## src/rtl/sevenseg_pkg.sv

```systemverilog
// -----------------------------------------------------------------------------
// sevenseg_pkg
// Shared definitions for the seven-segment display path. The encoder
// (sevenseg_mux) and the decoder (sevenseg_scan_decoder) both import this
// package, so they use a single segment table.
//
// Segment bit order is {g,f,e,d,c,b,a}: bit 6 = g ... bit 0 = a.
// All patterns are active-low: a 0 bit lights that segment.
// -----------------------------------------------------------------------------
package sevenseg_pkg;

    localparam logic [6:0] SEG_0     = 7'h40;
    localparam logic [6:0] SEG_1     = 7'h79;
    localparam logic [6:0] SEG_2     = 7'h24;
    localparam logic [6:0] SEG_3     = 7'h30;
    localparam logic [6:0] SEG_4     = 7'h19;
    localparam logic [6:0] SEG_5     = 7'h12;
    localparam logic [6:0] SEG_6     = 7'h02;
    localparam logic [6:0] SEG_7     = 7'h78;
    localparam logic [6:0] SEG_8     = 7'h00;
    localparam logic [6:0] SEG_9     = 7'h10;
    localparam logic [6:0] SEG_A     = 7'h08;
    localparam logic [6:0] SEG_B     = 7'h03;
    localparam logic [6:0] SEG_C     = 7'h46;
    localparam logic [6:0] SEG_D     = 7'h21;
    localparam logic [6:0] SEG_E     = 7'h06;
    localparam logic [6:0] SEG_F     = 7'h0E;
    localparam logic [6:0] SEG_BLANK = 7'h7F;

    // Per-slot capture FSM.
    typedef enum logic [1:0] {
        ST_WAIT    = 2'd0,
        ST_CAPTURE = 2'd1,
        ST_HOLD    = 2'd2
    } scan_state_t;

    // Result of checking an anode vector for exactly one low bit.
    typedef struct packed {
        logic       valid;
        logic [1:0] idx;
    } slot_sel_t;

    function automatic slot_sel_t decode_anode(input logic [3:0] an);
        slot_sel_t r;
        r.valid = 1'b1;
        r.idx   = 2'd0;
        case (an)
            4'b1110: r.idx = 2'd0;
            4'b1101: r.idx = 2'd1;
            4'b1011: r.idx = 2'd2;
            4'b0111: r.idx = 2'd3;
            default: r.valid = 1'b0;
        endcase
        return r;
    endfunction

endpackage

```

## src/rtl/sevenseg_pattern_decode.sv

```systemverilog
// -----------------------------------------------------------------------------
// sevenseg_pattern_decode
// Pure combinational decode of one active-low segment pattern back to hex.
//
// Ports:
//   seg    in  7  segment pattern {g,f,e,d,c,b,a}, active-low
//   digit  out 4  decoded hex value (4'hF for blank or unknown patterns)
//   blank  out 1  pattern has every segment off
//   bad    out 1  pattern is neither a hex glyph nor blank
// -----------------------------------------------------------------------------
module sevenseg_pattern_decode
    import sevenseg_pkg::*;
(
    input  logic [6:0] seg,
    output logic [3:0] digit,
    output logic       blank,
    output logic       bad
);

    // NOTE: every output gets a default before the case so no path leaves
    // a variable unassigned, which would otherwise infer a latch.
    always_comb begin
        digit = 4'hF;
        blank = 1'b0;
        bad   = 1'b0;
        case (seg)
            SEG_0:     digit = 4'h0;
            SEG_1:     digit = 4'h1;
            SEG_2:     digit = 4'h2;
            SEG_3:     digit = 4'h3;
            SEG_4:     digit = 4'h4;
            SEG_5:     digit = 4'h5;
            SEG_6:     digit = 4'h6;
            SEG_7:     digit = 4'h7;
            SEG_8:     digit = 4'h8;
            SEG_9:     digit = 4'h9;
            SEG_A:     digit = 4'hA;
            SEG_B:     digit = 4'hB;
            SEG_C:     digit = 4'hC;
            SEG_D:     digit = 4'hD;
            SEG_E:     digit = 4'hE;
            SEG_F:     digit = 4'hF;
            SEG_BLANK: blank = 1'b1;
            default:   bad   = 1'b1;
        endcase
    end

endmodule

```

## src/rtl/sevenseg_scan_decoder.sv

```systemverilog
// -----------------------------------------------------------------------------
// sevenseg_scan_decoder
// Receive side of the multiplexed seven-segment bus. Samples {an,seg,dp},
// waits for SETTLE identical samples, captures the slot once per anode
// dwell, and publishes all four digits together when a frame completes.
//
// Ports:
//   clk          in   1  system clock
//   rst          in   1  asynchronous, active-high reset
//   an           in   4  anode enables, active-low, one-hot-low expected
//   seg          in   7  segments {g,f,e,d,c,b,a}, active-low
//   dp           in   1  decimal point, active-low
//   d3..d0       out  4  decoded digits, refreshed on frame_valid
//   dp_out       out  4  per-digit decimal point, 1 = lit
//   blank        out  4  per-digit, 1 = all segments off (digit reads 4'hF)
//   frame_valid  out  1  one-cycle pulse when all outputs are refreshed
//   pat_err      out  1  sticky: unknown segment pattern captured this frame
//   an_err       out  1  sticky: stable anode vector was not one-hot-low
//   stale        out  1  no capture for TIMEOUT cycles
// -----------------------------------------------------------------------------
module sevenseg_scan_decoder
    import sevenseg_pkg::*;
#(
    parameter int SETTLE  = 4,
    parameter int TIMEOUT = 1_000_000,
    parameter int CNT_W   = 20
) (
    input  logic       clk,
    input  logic       rst,
    input  logic [3:0] an,
    input  logic [6:0] seg,
    input  logic       dp,
    output logic [3:0] d3,
    output logic [3:0] d2,
    output logic [3:0] d1,
    output logic [3:0] d0,
    output logic [3:0] dp_out,
    output logic [3:0] blank,
    output logic       frame_valid,
    output logic       pat_err,
    output logic       an_err,
    output logic       stale
);

    localparam int                STAB_W    = (SETTLE > 1) ? $clog2(SETTLE) : 1;
    localparam logic [STAB_W-1:0] STAB_LAST = STAB_W'(SETTLE - 1);
    localparam logic [CNT_W-1:0]  CNT_MAX   = CNT_W'(TIMEOUT);

    // Sample layout: [11:8] an, [7:1] seg, [0] dp.
    logic [11:0]       in_q;
    logic [11:0]       cap_q;
    logic [STAB_W-1:0] stab_q;

    scan_state_t state_q, state_d;
    logic        capture;
    logic        load_cap;

    logic [3:0]       dec_digit;
    logic             dec_blank;
    logic             dec_bad;
    slot_sel_t        sel;
    logic             cap_ok;
    logic             cap_bad_an;
    logic [3:0]       mask_q, mask_d;
    logic             frame_done;

    logic [3:0][3:0]  sh_digit_q, sh_digit_d;
    logic [3:0]       sh_blank_q, sh_blank_d;
    logic [3:0]       sh_dp_q, sh_dp_d;
    logic [3:0][3:0]  d_q;
    logic [CNT_W-1:0] cnt_q;

    // ---------------- input register and stability counter ----------------
    // NOTE: state in clocked blocks uses non-blocking assignments so every
    // register samples the pre-edge values of the others.
    always_ff @(posedge clk or posedge rst) begin
        if (rst) begin
            in_q   <= '1;
            stab_q <= '0;
        end else begin
            in_q <= {an, seg, dp};
            // stab_q counts how many further cycles in_q has held its value.
            if ({an, seg, dp} != in_q)
                stab_q <= '0;
            else if (stab_q != STAB_LAST)
                stab_q <= stab_q + STAB_W'(1);
        end
    end

    // ---------------- capture FSM ----------------
    always_ff @(posedge clk or posedge rst) begin
        if (rst) state_q <= ST_WAIT;
        else     state_q <= state_d;
    end

    always_comb begin
        state_d = state_q;
        case (state_q)
            ST_WAIT:    if (stab_q == STAB_LAST) state_d = ST_CAPTURE;
            ST_CAPTURE: state_d = ST_HOLD;
            // Leave HOLD only once the bus moves off the captured sample, so
            // one dwell yields one capture.
            ST_HOLD:    if (in_q != cap_q) state_d = ST_WAIT;
            default:    state_d = ST_WAIT;
        endcase
    end

    always_comb begin
        capture  = (state_q == ST_CAPTURE);
        load_cap = (state_q == ST_WAIT) && (state_d == ST_CAPTURE);
    end

    // The settled sample is frozen in cap_q so a bus change on the same
    // edge cannot corrupt what CAPTURE writes.
    always_ff @(posedge clk or posedge rst) begin
        if (rst)           cap_q <= '1;
        else if (load_cap) cap_q <= in_q;
    end

    // ---------------- decode and shadow update ----------------
    sevenseg_pattern_decode u_decode (
        .seg   (cap_q[7:1]),
        .digit (dec_digit),
        .blank (dec_blank),
        .bad   (dec_bad)
    );

    always_comb begin
        sel        = decode_anode(cap_q[11:8]);
        cap_ok     = capture && sel.valid;
        cap_bad_an = capture && !sel.valid;
        mask_d     = mask_q;
        sh_digit_d = sh_digit_q;
        sh_blank_d = sh_blank_q;
        sh_dp_d    = sh_dp_q;
        if (cap_ok) begin
            mask_d[sel.idx]     = 1'b1;
            sh_digit_d[sel.idx] = dec_digit;
            sh_blank_d[sel.idx] = dec_blank;
            sh_dp_d[sel.idx]    = ~cap_q[0];
        end
        frame_done = cap_ok && (mask_d == 4'b1111);
    end

    // ---------------- shadow, outputs, flags, timeout ----------------
    // NOTE: the four-entry shadow is plain registers, not a RAM, so it is
    // reset like any other state; a reset mid-frame leaves nothing behind.
    always_ff @(posedge clk or posedge rst) begin
        if (rst) begin
            mask_q      <= '0;
            sh_digit_q  <= {4{4'hF}};
            sh_blank_q  <= 4'b1111;
            sh_dp_q     <= 4'b0000;
            d_q         <= {4{4'hF}};
            blank       <= 4'b1111;
            dp_out      <= 4'b0000;
            frame_valid <= 1'b0;
            pat_err     <= 1'b0;
            an_err      <= 1'b0;
            cnt_q       <= '0;
        end else begin
            sh_digit_q  <= sh_digit_d;
            sh_blank_q  <= sh_blank_d;
            sh_dp_q     <= sh_dp_d;
            frame_valid <= frame_done;
            if (frame_done) begin
                mask_q <= '0;
                d_q    <= sh_digit_d;
                blank  <= sh_blank_d;
                dp_out <= sh_dp_d;
            end else begin
                mask_q <= mask_d;
            end

            // Flags clear after the frame_valid cycle that reported them;
            // a fresh error in that same cycle takes priority.
            if (cap_ok && dec_bad) pat_err <= 1'b1;
            else if (frame_valid)  pat_err <= 1'b0;
            if (cap_bad_an)        an_err  <= 1'b1;
            else if (frame_valid)  an_err  <= 1'b0;

            if (capture)              cnt_q <= '0;
            else if (cnt_q != CNT_MAX) cnt_q <= cnt_q + CNT_W'(1);
        end
    end

    assign stale = (cnt_q == CNT_MAX);
    assign d3    = d_q[3];
    assign d2    = d_q[2];
    assign d1    = d_q[1];
    assign d0    = d_q[0];

endmodule
```

## config.mk

```make
export PLATFORM = ihp-sg13g2
export DESIGN_NAME = sevenseg_scan_decoder
export DESIGN_NICKNAME = d
export VERILOG_FILES = /design/src/rtl/sevenseg_pkg.sv /design/src/rtl/sevenseg_pattern_decode.sv /design/src/rtl/sevenseg_scan_decoder.sv
export SDC_FILE = /design/constraint.sdc
export NUM_CORES = 1
export LEC_CHECK = 0
export ABC_AREA = 0
export BUFFER_PORTS_ARGS = -buffer_cell sg13g2_buf_2
export CORE_ASPECT_RATIO = 0.75
export CORE_MARGIN = 18
export CORE_UTILIZATION = 50
export CTS_CLUSTER_DIAMETER = 50
export DETAILED_ROUTE_END_ITERATION = 12
export PLACE_DENSITY = 0.68
export SYNTH_ARGS = -nofsm -noshare
export SYNTH_HDL_FRONTEND = slang
export SYNTH_SLANG_ARGS = --single-unit
```

## constraint.sdc

```tcl
create_clock -name clk -period 2.7 [get_ports clk]
set_input_delay 0.27 -clock clk [delete_from_list [all_inputs] [get_ports clk]]
set_output_delay 0.27 -clock clk [all_outputs]
set_load 0.02 [all_outputs]
```

; ---- Word-level counts from Yosys, hierarchy flattened
; Cells that the tools add are included.
[word_totals]
register_bits = 103
inputBits = 14
out_inout_bits = 28
elab_cells = 99
[classes]
n_eq_ne = 30
magnitude_cmp = 2
addsub = 2
n_bitwise = 2
reduce_logical = 15
mux = 27
[ops]
columns = op, count
row1 = case mux 4 bit (15 select lines), 1
row2 = 2-to-1 mux 20 bit, 2
row3 = == test 7 bit (second input constant), 5
row4 = != test 12 bit, 2
row5 = == test 7 x 5 -> 1 bit (second input constant), 3
row6 = == test 7 x 6 -> 1 bit (second input constant), 3
row7 = adder 20 x 1 -> 20 bit (second input constant), 1
row8 = == test 20 bit (second input constant), 1
row9 = 2-to-1 mux 4 bit, 5
row10 = != test 20 bit (second input constant), 1
row11 = OR reduction 17 bit, 1
row12 = bitwise mux 16 bit, 1
row13 = == test 4 bit (second input constant), 4
row14 = 2-to-1 mux 16 bit, 1
row15 = == test 7 x 2 -> 1 bit (second input constant), 2
row16 = == test 7 x 4 -> 1 bit (second input constant), 2
row17 = case mux 2 bit (3 select lines), 2
row18 = bitwise mux 4 bit, 2
row19 = demux 4 bit (select 2 bit), 1
row20 = 2-to-1 mux 2 bit, 4
row21 = nonzero test 2 bit, 4
row22 = == test 7 x 3 -> 1 bit (second input constant), 1
row23 = logical NOT 7 bit, 1
row24 = 2-to-1 mux 1 bit, 7
row25 = other kinds (14), 21

; ---- Depth between registers and ports, before layout
; Gate-level depths: netlist of the first run.
[logic_depth]
depth_word = 11
ltp_mapped = 10
ltp_nobuf = 6

; ---- By module
; Synthesis of the first run repeated with hierarchy kept, for this count alone.
[hier_totals]
cells_unflattened = 459
hier_area_um2 = 8701.8
[modules_own_cells]
columns = module, cells_each, n_inst, area_per_inst_um2, seq_area_each_um2
row1 = sevenseg_scan_decoder, 392, 1, 7970.6, 5045.8
row2 = sevenseg_pattern_decode, 67, 1, 731.2, 0.0

; ---- Worst setup path after synthesis of the first run
; OpenSTA, ideal clock, no wires.
[synth_timing]
kind = flip-flop to flip-flop
startpoint = register state_q[0]
endpoint = register dp_out[3]
period_less_slack_ps = 1383
t_required_ps = 2578
t_arrival_ps = 1261
n_path_buf = 4
setup_ps = 122
setup_slack_ps = 1317
stages_incl_launch_ff = 10
path_cell_list = dfrbpq_1 nor2b_1 buf_2 nand4_1 buf_2 a22oi_1 and3_1 buf_2 buf_2 mux2_1
[synth_between]
elab_chain_len = 5
elab_cells_between_ends = 6
cone_classes = 2 x eq/ne / 2 x mux / 2 x reduce/logical
[synth_lines]
columns = element, line_no
row1 = start: declaration, sevenseg_scan_decoder.sv:54  ; scan_state_t state_q, state_d;
row2 = start signal: assignment, sevenseg_scan_decoder.sv:93  ; else state_q <= state_d;
row3 = == test 2 x 1 -> 1 bit (*), sevenseg_scan_decoder.sv:109  ; capture = (state_q == ST_CAPTURE);
row4 = logical AND 1 bit (*), sevenseg_scan_decoder.sv:130  ; cap_ok = capture && sel.valid;
row5 = 2-to-1 mux 4 bit, sevenseg_scan_decoder.sv:136  ; if (cap_ok) begin
row6 = == test 4 bit, sevenseg_scan_decoder.sv:142  ; frame_done = cap_ok && (mask_d == 4'b1111);
row7 = logical AND 1 bit, sevenseg_scan_decoder.sv:142
row8 = end signal: assignment, sevenseg_scan_decoder.sv:170  ; dp_out <= sh_dp_d;
row9 = end: declaration, sevenseg_scan_decoder.sv:37  ; output logic [3:0] dp_out,
; Every way passes the cells marked *; elsewhere a longest branch is shown, timed or not.
; A chain may end at the register's enable or synchronous reset.

; ---- Final worst setup path of the first run
[layout_timing]
startpoint = register state_q[0]
endpoint = register d_q, in the netlist d2[1]
[layout_between]
elab_chain_len = 5
elab_cells_between_ends = 6
cone_classes = 2 x eq/ne / 2 x mux / 2 x reduce/logical
[layout_lines]
columns = element, line_no
row1 = == test 2 x 1 -> 1 bit (*), sevenseg_scan_decoder.sv:109
row2 = logical AND 1 bit (*), sevenseg_scan_decoder.sv:130
row3 = 2-to-1 mux 4 bit, sevenseg_scan_decoder.sv:136
row4 = == test 4 bit, sevenseg_scan_decoder.sv:142
row5 = logical AND 1 bit, sevenseg_scan_decoder.sv:142
row6 = end signal: assignment, sevenseg_scan_decoder.sv:154  ; d_q <= {4{4'hF}};
row7 = end signal: assignment, sevenseg_scan_decoder.sv:168  ; d_q <= sh_digit_d;
row8 = end: declaration, sevenseg_scan_decoder.sv:70  ; logic [3:0][3:0] d_q;
; Marked as above.

==> impl_metrics.toml, run 1 <==
[worst_setup_path]
cp_num_cells = 7
cp_cell_sequence = "nor2b_1 -> nand4_1 -> nand2_1 -> and3_1 -> buf_1 -> buf_1 -> mux2_1"
worst_setup_path_start_kind = "flip-flop"
crit_slowest_cell = "nand4_1"
regToRegEndpoint = "d2[1]$_DFFE_PP1P_"
end_kind = "flip-flop"
crit_end = "d2[1]$_DFFE_PP1P_"
crit_top_cell = "buf_1"
critPathLaunch = "state_q[0]$_DFF_PP0_"
reg2reg_from = "state_q[0]$_DFF_PP0_"
worstPathMaxFanout = 8
crit_buf_inv = 2
cp_top_family = "simple AND/OR/NAND/NOR gates"
critical_path.max_stage_delay_ps = 480
critPathKind = "reg2reg"
worstPathRequired_ps = 2880
rrSetupSlack_ps = 600
cp.arrival_ps = 2270
r2r_cells = 7

[route]
drt_iter0_drc = 158
metal4_length_um = 82
wl_metal2_um = 7170
vias_per_cell = 6.033
wl_um = 13620
wl_per_cell_um = 25.31
num_vias = 3246
remaining_drc_errors = 0
antenna_left = 0
dr.pass1.iters = 4
wl_metal3_um = 6366

[pwr]
leakagePower_nw = 520.9
p_seq_frac = 0.599
p_int_w = 0.002976
pwr-share-comb = 0.014
ir_drop_mv = 2.430
p_per_area_nw_per_um2 = 347.2
power_switching_share = 0.1378
p_switching_w = 0.0004757
clkPwrFrac = 0.387

[timing]
slew_viol_final = 0
drv_fanout = 1
min_period_ps = 2097
rsz0062_at_grt = "false"
finalHoldViolations = 0
setup_tns_ps = 0
finalCritPeriodShare = 0.7768
slew_headroom = 0.7504
tightest_slew_ps = 625.9
setup_viol = 0
max_freq_mhz = 476.8
clock_skew_ps = 11.88

[clock_tree]
cts_resized = 0
clockRootBuffer = "buf_8"
cts.sinks = 103
clk_pin_slew_ps = 30
postCtsHoldBufs = 0
postCtsSetupBuffers = 0
ctsLongestPathBuffers = 2
cts_tree = "built"
cts_made_buffers = 17
clock_latency_ps = 310
h-tree-depth = 4

[logic_synthesis]
syn_avg_cell_area_sq_um = 18.91
synth_area_sq_um = 8814
ys_seq_elements = 103
yosysTopAreaCellShare = 0.5725
synth_top_area_cell = "dfrbpq_1"
syn-instance-count = 466
yosys_warnings = 1
synth-seq-area-share = 0.5725
synth.area.top_cells = "dfrbpq_1 57%, mux2_1 9.1%, xor2_1 4.0%"
synth_nets = 480
ys_types = 29

[placed_design]
gp_congestion = 0.4720
dp_hpwl_um = 10150
port_buffers = 41

[final_layout]
fillerInstances = 897
nets = 545
layout-drive-gt1-share = 0.1097
area_growth_pct = 12.80
diodes = 0
seq_area_sq_um = 5046
postLayoutCoreUtil = 0.5744
multi_input_area_sq_um = 3177

[outcome]
violations = "fanout limit"
status = "finished with violations"

[grt]
grt_pass1_vias = 3568
grt-ovfl-total = 0
antenna_found_initial = 0
grt_pass1_wl_um = 22050
grt_usage = 0.06803
grt_max_degree = 17

[worst_hold_path]
worst_hold_path_type = "in2reg"

[floorplanning]
die_h_um = 151.0
std_cell_rows = 30
dieArea_sq_um = 28580
taps = 0
core_sq_um = 17310
io_pins = 42
initial_utilization = 0.5092
die_x_um = 189.3

[flow_run]
drv_cap = 0
[cell usage in the layout, fill, tap and decap left out]
master,n
a21o_1,1
a21oi_1,7
a221oi_1,1
a22oi_1,8
and2_1,8
and3_1,2
and4_1,3
buf_1,36
buf_16,16
buf_2,41
buf_8,1
dfrbpq_1,103
inv_1,62
mux2_1,44
nand2_1,29
nand2b_1,8
nand3_1,11
nand3b_1,3
nand4_1,13
nor2_1,36
nor2b_1,6
nor3_1,5
nor3_2,1
nor4_1,12
o21ai_1,33
or2_1,1
or3_1,1
xnor2_1,22
xor2_1,24
[worst min path at each step]
stage | startpoint | end | cells after the start
floorplan | stab_q[0]$_DFFE_PP0P_ | stab_q[0]$_DFFE_PP0P_ | 1
global placement | stab_q[0]$_DFFE_PP0P_ | stab_q[0]$_DFFE_PP0P_ | 1
detailed placement | stab_q[0]$_DFFE_PP0P_ | stab_q[0]$_DFFE_PP0P_ | 1
CTS | an[0] | in_q[8]$_DFF_PP1_ | 2
global route | an[0] | in_q[8]$_DFF_PP1_ | 2
finish | an[0] | in_q[8]$_DFF_PP1_ | 2
[cells by family (layout without fill, tap and decap cells)]
family / Yosys count / count (layout) / share of synthesized area
AOI/OAI and AO/OA: 50 / 50 / 0.05411
xor gates and xnor gates: 46 / 46 / 0.07575
buffers and inverters: 84 / 156 / 0.06711
DFF: 103 / 103 / 0.5725
muxes: 44 / 44 / 0.09058
and+or+nand+nor: 139 / 139 / 0.1400
[Yosys cell counts]
library cell and number:
dfrbpq_1 103, xnor2_1 22, buf_2 17, inv_1 53, nor2b_1 6, and3_1 2, a22oi_1 8, mux2_1 44
buf_1 10, xor2_1 24, nand3_1 11, nor2_1 36, o21ai_1 33, nor3_1 5, or3_1 1, buf_4 2
a21oi_1 7, nand2b_1 8, nand3b_1 3, a21o_1 1, and4_1 3, a221oi_1 1, and2_1 8, nor4_1 12
or2_1 1, nand2_1 29, buf_8 2, nor3_2 1, nand4_1 13
[area by class of cell]
type / instances / share of cell area
Clock buffer: 17 / 0.07536
Clock inverter: 9 / 0.004927
Inverter: 53 / 0.02901
Multi-Input combinational cell: 279 / 0.3195
Sequential cell: 103 / 0.5075
Timing Repair Buffer: 77 / 0.06369
[flip-flops by register name, indices dropped and copies added (netlist names)]
name         count
an_err           1
blank            4
cap_q           12
cnt_q           20
d0               4
d1               4
d2               4
d3               4
dp_out           4
frame_valid      1
in_q            12
mask_q           4
pat_err          1
sh_blank_q       4
sh_digit_q      16
sh_dp_q          4
stab_q           2
state_q          2
[power groups by stage]
stage	Sequential [W]	Combinational (W)	Clock, W
global placement	0.00209	0.0000480	0
floorplan	0.00209	0.0000278	0
detailed placement	0.00209	0.0000489	0
global route	0.00207	0.0000547	0.00141
finish	0.00207	0.0000481	0.00134
CTS	0.00207	0.0000493	0.00135
[through the flow]
stage                     power (W)  hold slack (ps)  setup slack [ps]  std cells  cell area (sq um)
after CTS                  0.003471            75.02             627.2        538               9943
after detailed placement   0.002135            268.6             623.4        512               9145
after global placement     0.002134            262.0             798.4        512               9145
after floorplan            0.002119            251.5             450.4        466               8814
after global routing       0.003533            43.49             429.9        538               9943
final                      0.003452            80.26             602.5        538               9943
[layer usage]
metal	global-route usage	up-vias	share of wire
Metal5	0	-	0
Metal4	0	0	0.0060
Metal3	0.1110	24	0.47
Metal2	0.1691	1475	0.53
Metal1	-	1747	-
Power figures use the tool's default switching activity.
==> run 2, diff against run 1 <==
==> constraint.sdc (replaced) <==
create_clock -name clk -period 2 [get_ports clk]
set_input_delay 0.2 -clock clk [delete_from_list [all_inputs] [get_ports clk]]
set_output_delay 0.2 -clock clk [all_outputs]
set_load 0.02 [all_outputs]
==> run 2 against run 1 <==
  * The flow still finishes with violations (fanout limit)
  * Sequential cell count unchanged
  * Setup slack worse by 370 ps
  * Critical path depth up 1
  * Register-to-register slack worse by 370 ps
  * Combinational power up 38%
  * Count of clock-buffer cells in the layout unchanged
  * Global-route usage about the same
  * Clock power up 35%
  * Cell area up 0.38%
==> impl_metrics.toml, run 2 (same netlist as run 1, synthesis figures left out) <==
[pwr]
ir_drop_mv = 3.377
leakagePower_nw = 516.9
p_per_area_nw_per_um2 = 467.9

[flow_run]
drv_cap = 0

[final_layout]
final_cell_mix = "103 x dfrbpq_1, 61 x inv_1, 45 x buf_2"
nets = 549
layout-drive-gt1-share = 0.1181
reg_top3 = "cnt_q: 20 flops, sh_digit_q: 16 flops"
fillerInstances = 901
area_growth_pct = 13.24
largest_register_ffs = 20
postLayoutCoreUtil = 0.5766
layout_commonest_cell = "dfrbpq_1"
regMostFlops = "cnt_q"
diodes = 0

[grt]
grt_pass1_wl_um = 22170
antenna_found_initial = 0
grt_pass1_vias = 3551
grt-ovfl-total = 0
grt_max_degree = 17
grt_usage = 0.06841

[floorplanning]
std_cell_rows = 30
die_x_um = 189.3
core_sq_um = 17310
dieArea_sq_um = 28580
taps = 0
io_pins = 42
initial_utilization = 0.5092
die_h_um = 151.0

[route]
num_vias = 3334
wl_per_cell_um = 25.28
drt_iter0_drc = 167
dr.pass1.iters = 4
wl_um = 13700
antenna_left = 0
vias_per_cell = 6.151
remaining_drc_errors = 0

[worst_setup_path]
worstPathRequired_ps = 2170
end_kind = "flip-flop"
crit_slowest_cell = "nor2b_1"
worst_setup_path_start_kind = "flip-flop"
critPathKind = "reg2reg"
cp.arrival_ps = 1930
crit_top_cell = "buf_1"
worstPathMaxFanout = 8
critical_path.max_stage_delay_ps = 280
cp_cell_sequence = "nor2b_1 -> nand4_1 -> a22oi_1 -> and3_1 -> buf_1 -> buf_1 -> nor2_1 -> a21oi_1"

[clock_tree]
clock_latency_ps = 300
clockRootBuffer = "buf_8"
cts_tree = "built"
clk_pin_slew_ps = 30
cts.sinks = 103
cts_made_buffers = 17
postCtsSetupBuffers = 0
postCtsHoldBufs = 0
h-tree-depth = 4
ctsLongestPathBuffers = 2
cts_resized = 0

[worst_hold_path]
worst_hold_path_type = "in2reg"

[timing]
rsz0062_at_grt = "false"
setup_viol = 0
slew_headroom = 0.7739
drv_fanout = 1
setup_tns_ps = 0
finalHoldViolations = 0
max_freq_mhz = 567.3
tightest_slew_ps = 566.9
slew_viol_final = 0
finalCritPeriodShare = 0.8814
min_period_ps = 1763
clock_skew_ps = 6.203

[placed_design]
gp_congestion = 0.4720
port_buffers = 41
dp_hpwl_um = 10340

[outcome]
violations = "fanout limit"
status = "finished with violations"
-- run 2: cell type report --
class	count	area (sq um)	share of cell area
Clock inverter	9	48.99	0.004908
Clock buffer	17	749.3	0.07508
Inverter	53	290.3	0.02909
Multi-Input combinational cell	279	3177	0.3183
Sequential cell	103	5046	0.5055
Timing Repair Buffer	81	669.5	0.06708
-- run 2: critical path: cells and delay by family, from the launching register on --
family / cells / cell delay (ps)
buffers and inverters: 2 / 390
and+or+nand+nor: 4 / 820
AOI/OAI and AO/OA: 2 / 230
DFF: 1 / 200
-- run 2: through the flow --
step | area (sq um) | instances | power, W | hold slack, ps | setup WS [ps]
6_report | 9981 | 542 | 0.004670 | 23.02 | 237.1
5_1_grt | 9981 | 542 | 0.004780 | 2.633 | 59.44
4_1_cts | 9981 | 542 | 0.004697 | 8.870 | 282.3
3_5_place_dp | 9183 | 516 | 0.002883 | 268.1 | 285.1
3_3_place_gp | 9183 | 516 | 0.002882 | 262.5 | 413.0
2_1_floorplan | 8816 | 466 | 0.002853 | 250.8 | 616.6
-- run 2: worst paths after layout --
path	end	depth (start not counted)	start	slack, ps
max	d3[0]$_DFFE_PP1P_	8	state_q[0]$_DFF_PP0_	240
min	in_q[7]$_DFF_PP1_	2	seg[6]	20
max reg2reg	d3[0]$_DFFE_PP1P_	8	state_q[0]$_DFF_PP0_	240
min reg2reg	stab_q[0]$_DFFE_PP0P_	1	stab_q[0]$_DFFE_PP0P_	270
max in group asynchronous	in_q[10]$_DFF_PP1_	5	rst	1240
min in group asynchronous	frame_valid$_DFF_PP0_	2	rst	170
-- run 2: report_power, final --
part	switching [W]	total, W	internal (W)
combinational	0.0000406	0.0000663	0.0000256
clock	0.000603	0.00181	0.00121
sequential	0.00000849	0.00279	0.00278
total	0.000652	0.00467	0.00402
-- run 2: metal layers --
| layer | part of all wire | global-route usage | wire, um | up-vias |
|---|---|---|---|---|
| Metal2 | 0.51 | 0.1656 | 6996 | 1532 |
| Metal5 | 0.00036 | 0 | 5 | - |
| Metal1 | - | - | - | 1759 |
| Metal4 | 0.016 | 0.0004924 | 226 | 2 |
| Metal3 | 0.47 | 0.1145 | 6474 | 41 |
==> run 3, diff against run 2 <==
--- a/config.mk
+++ b/config.mk
@@ -5,7 +5,7 @@
 export SDC_FILE = /design/constraint.sdc
 export NUM_CORES = 1
 export LEC_CHECK = 0
-export ABC_AREA = 0
+export ABC_AREA = 1
 export BUFFER_PORTS_ARGS = -buffer_cell sg13g2_buf_2
 export CORE_ASPECT_RATIO = 0.75
 export CORE_MARGIN = 18
==> run 3 against run 2 <==
  * The flow still finishes with violations (fanout limit)
  * Critical path type unchanged
  * Sequential share of layout area down 1.0 points
  * Maximum frequency down 3.8%
  * Largest cell class unchanged
  * Area after synthesis up 2.3%
  * Clock power about the same
  * Cell area up 2.0%
  * Power about the same
  * Hold slack worse by 3.1 ps
  * Utilization up 0.44 points
  * Wire length up 7.8%
  * Highest routed layer unchanged
==> impl_metrics.toml, run 3 <==
[outcome]
status = "finished with violations"
violations = "fanout limit"

[clock_tree]
clockRootBuffer = "buf_8"
clock_latency_ps = 300
h-tree-depth = 4
cts_made_buffers = 17
postCtsHoldBufs = 0
cts_resized = 0
ctsLongestPathBuffers = 2
clk_pin_slew_ps = 30
cts.sinks = 103
cts_tree = "built"
postCtsSetupBuffers = 0

[worst_setup_path]
crit_top_cell = "nand2_1"
crit_buf_inv = 2
worstPathRequired_ps = 2180
crit_slowest_cell = "nor3_1"
worstPathMaxFanout = 6
critical_path.max_stage_delay_ps = 360
end_kind = "flip-flop"
cp_cell_sequence = "inv_2 -> nor2_1 -> nand2_1 -> nor3_1 -> nor2_1 -> a21oi_1 -> nand3_1 -> buf_1 -> nand2_1 -> nand2_1"
cp.arrival_ps = 2010
cp_top_family = "simple AND/OR/NAND/NOR gates"
worst_setup_path_start_kind = "flip-flop"
rrSetupSlack_ps = 170
critPathKind = "reg2reg"

[route]
dr.pass1.iters = 4
remaining_drc_errors = 0
wl_um = 14770
drt_iter0_drc = 160
num_vias = 3800
vias_per_cell = 5.749
antenna_left = 0
wl_per_cell_um = 22.34

[final_layout]
largest_register_ffs = 20
seq_area_sq_um = 5046
regMostFlops = "cnt_q"
diodes = 0
layout-drive-gt1-share = 0.1422
final_cell_mix = "155 x nand2_1, 103 x dfrbpq_1, 84 x inv_1"
fillerInstances = 976
multi_input_area_sq_um = 3270
nets = 668
layout_commonest_cell = "nand2_1"
reg_top3 = "cnt_q: 20 flops, sh_digit_q: 16 flops"
area_growth_pct = 12.96

[placed_design]
dp_hpwl_um = 11360
port_buffers = 41
gp_congestion = 0.4893

[timing]
setup_tns_ps = 0
finalCritPeriodShare = 0.9166
drv_fanout = 1
tightest_slew_ps = 557.3
clock_skew_ps = 6.522
rsz0062_at_grt = "false"
slew_viol_final = 0
max_freq_mhz = 545.5
worst_hold_slack_ps = 19.96
setup_viol = 0
slew_headroom = 0.7777
finalHoldViolations = 0
min_period_ps = 1833

[floorplanning]
dieArea_sq_um = 29100
die_x_um = 191.1
taps = 0
std_cell_rows = 30
core_sq_um = 17530
initial_utilization = 0.5144
die_h_um = 152.3
io_pins = 42

[grt]
antenna_found_initial = 0
grt-ovfl-total = 0
grt_max_degree = 17
grt_pass1_wl_um = 24790
grt_pass1_vias = 4046
grt_usage = 0.07227

[logic_synthesis]
synth_commonest_cells = "155 x nand2_1, 103 x dfrbpq_1, 76 x inv_1"
synth_flop_cell = "dfrbpq_1"
synth_nets = 593
ys_seq_elements = 103
syn-instance-count = 579
yosysTopAreaCellShare = 0.5597
syn_avg_cell_area_sq_um = 15.57
ys_types = 31
synth_top_area_cell = "dfrbpq_1"
synth.area.top_cells = "dfrbpq_1 56%, nand2_1 12%, inv_1 4.6%"
synth-seq-area-share = 0.5597
yosysMostFrequentCell = "nand2_1"
yosys_warnings = 1
synth_area_sq_um = 9016

[pwr]
p_per_area_nw_per_um2 = 458.9
leakagePower_nw = 507.5
ir_drop_mv = 10.80

[worst_hold_path]
worst_hold_path_type = "in2reg"

[flow_run]
drv_cap = 0
[run 3: cell count changes after synthesis, sizes merged, moves of 13 or more]
cell,change
nand2,+140
mux2,-44
inv,+27
nor2,+27
xor2,-19
nand3,+16
nor3,+14
a21oi,+13
[run 3: final timing paths]
path / cells after the start / start / to
worst min-delay path: 2 / an[1] / in_q[9]$_DFF_PP1_
worst max register to register: 10 / cap_q[10]$_DFFE_PP1P_ / d2[3]$_DFFE_PP1P_
max in group asynchronous: 5 / rst / state_q[1]$_DFF_PP0_
min in group asynchronous: 3 / rst / sh_digit_q[6]$_DFF_PP1_
worst min register to register: 1 / stab_q[0]$_DFFE_PP0P_ / stab_q[0]$_DFFE_PP0P_
worst max-delay path: 10 / cap_q[10]$_DFFE_PP1P_ / d2[3]$_DFFE_PP1P_
[run 3: cell families (layout without fill, tap and decap cells)]
| group | count (synthesis) | in the layout | synth area share |
|---|---|---|---|
| compound gates | 48 | 48 | 0.04969 |
| xor+xnor | 15 | 15 | 0.02415 |
| buf+inv | 99 | 181 | 0.07768 |
| flops | 103 | 103 | 0.5597 |
| simple gates | 314 | 314 | 0.2888 |
[run 3: where the power goes]
group          internal [W]  total [W]  switching (W)
logic             0.0000248  0.0000691      0.0000442
registers           0.00278    0.00279     0.00000860
clock network       0.00121    0.00181       0.000603
total               0.00402    0.00467       0.000656
[run 3: per-stage QoR]
step	cell area (sq um)	total power [W]	instances	util	worst slack (ps)
2_1_floorplan	9018	0.002854	579	-	691.1
3_3_place_gp	9386	0.002884	635	0.5355	252.8
3_5_place_dp	9386	0.002885	635	0.5355	226.5
4_1_cts	10180	0.004700	661	0.5811	195.7
5_1_grt	10180	0.004791	661	0.5811	11.15
6_report	10180	0.004674	661	0.5811	166.9
[run 3: metal layers]
layer / up-vias / part of all wire / GRT usage / wire (um)
Metal5: - / 0.0027 / 0 / 40
Metal3: 42 / 0.49 / 0.1273 / 7260
Metal1: 2043 / - / - / -
Metal4: 2 / 0.014 / 0 / 202
Metal2: 1713 / 0.49 / 0.1654 / 7266
[run 3: cell type report]
cell class / instances / area share
sequential: 103 / 0.4955
multi-input combinational: 377 / 0.3210
clock inverter: 9 / 0.004810
timing repair buffer: 75 / 0.06111
clock buffer: 17 / 0.07358
inverter: 80 / 0.04401
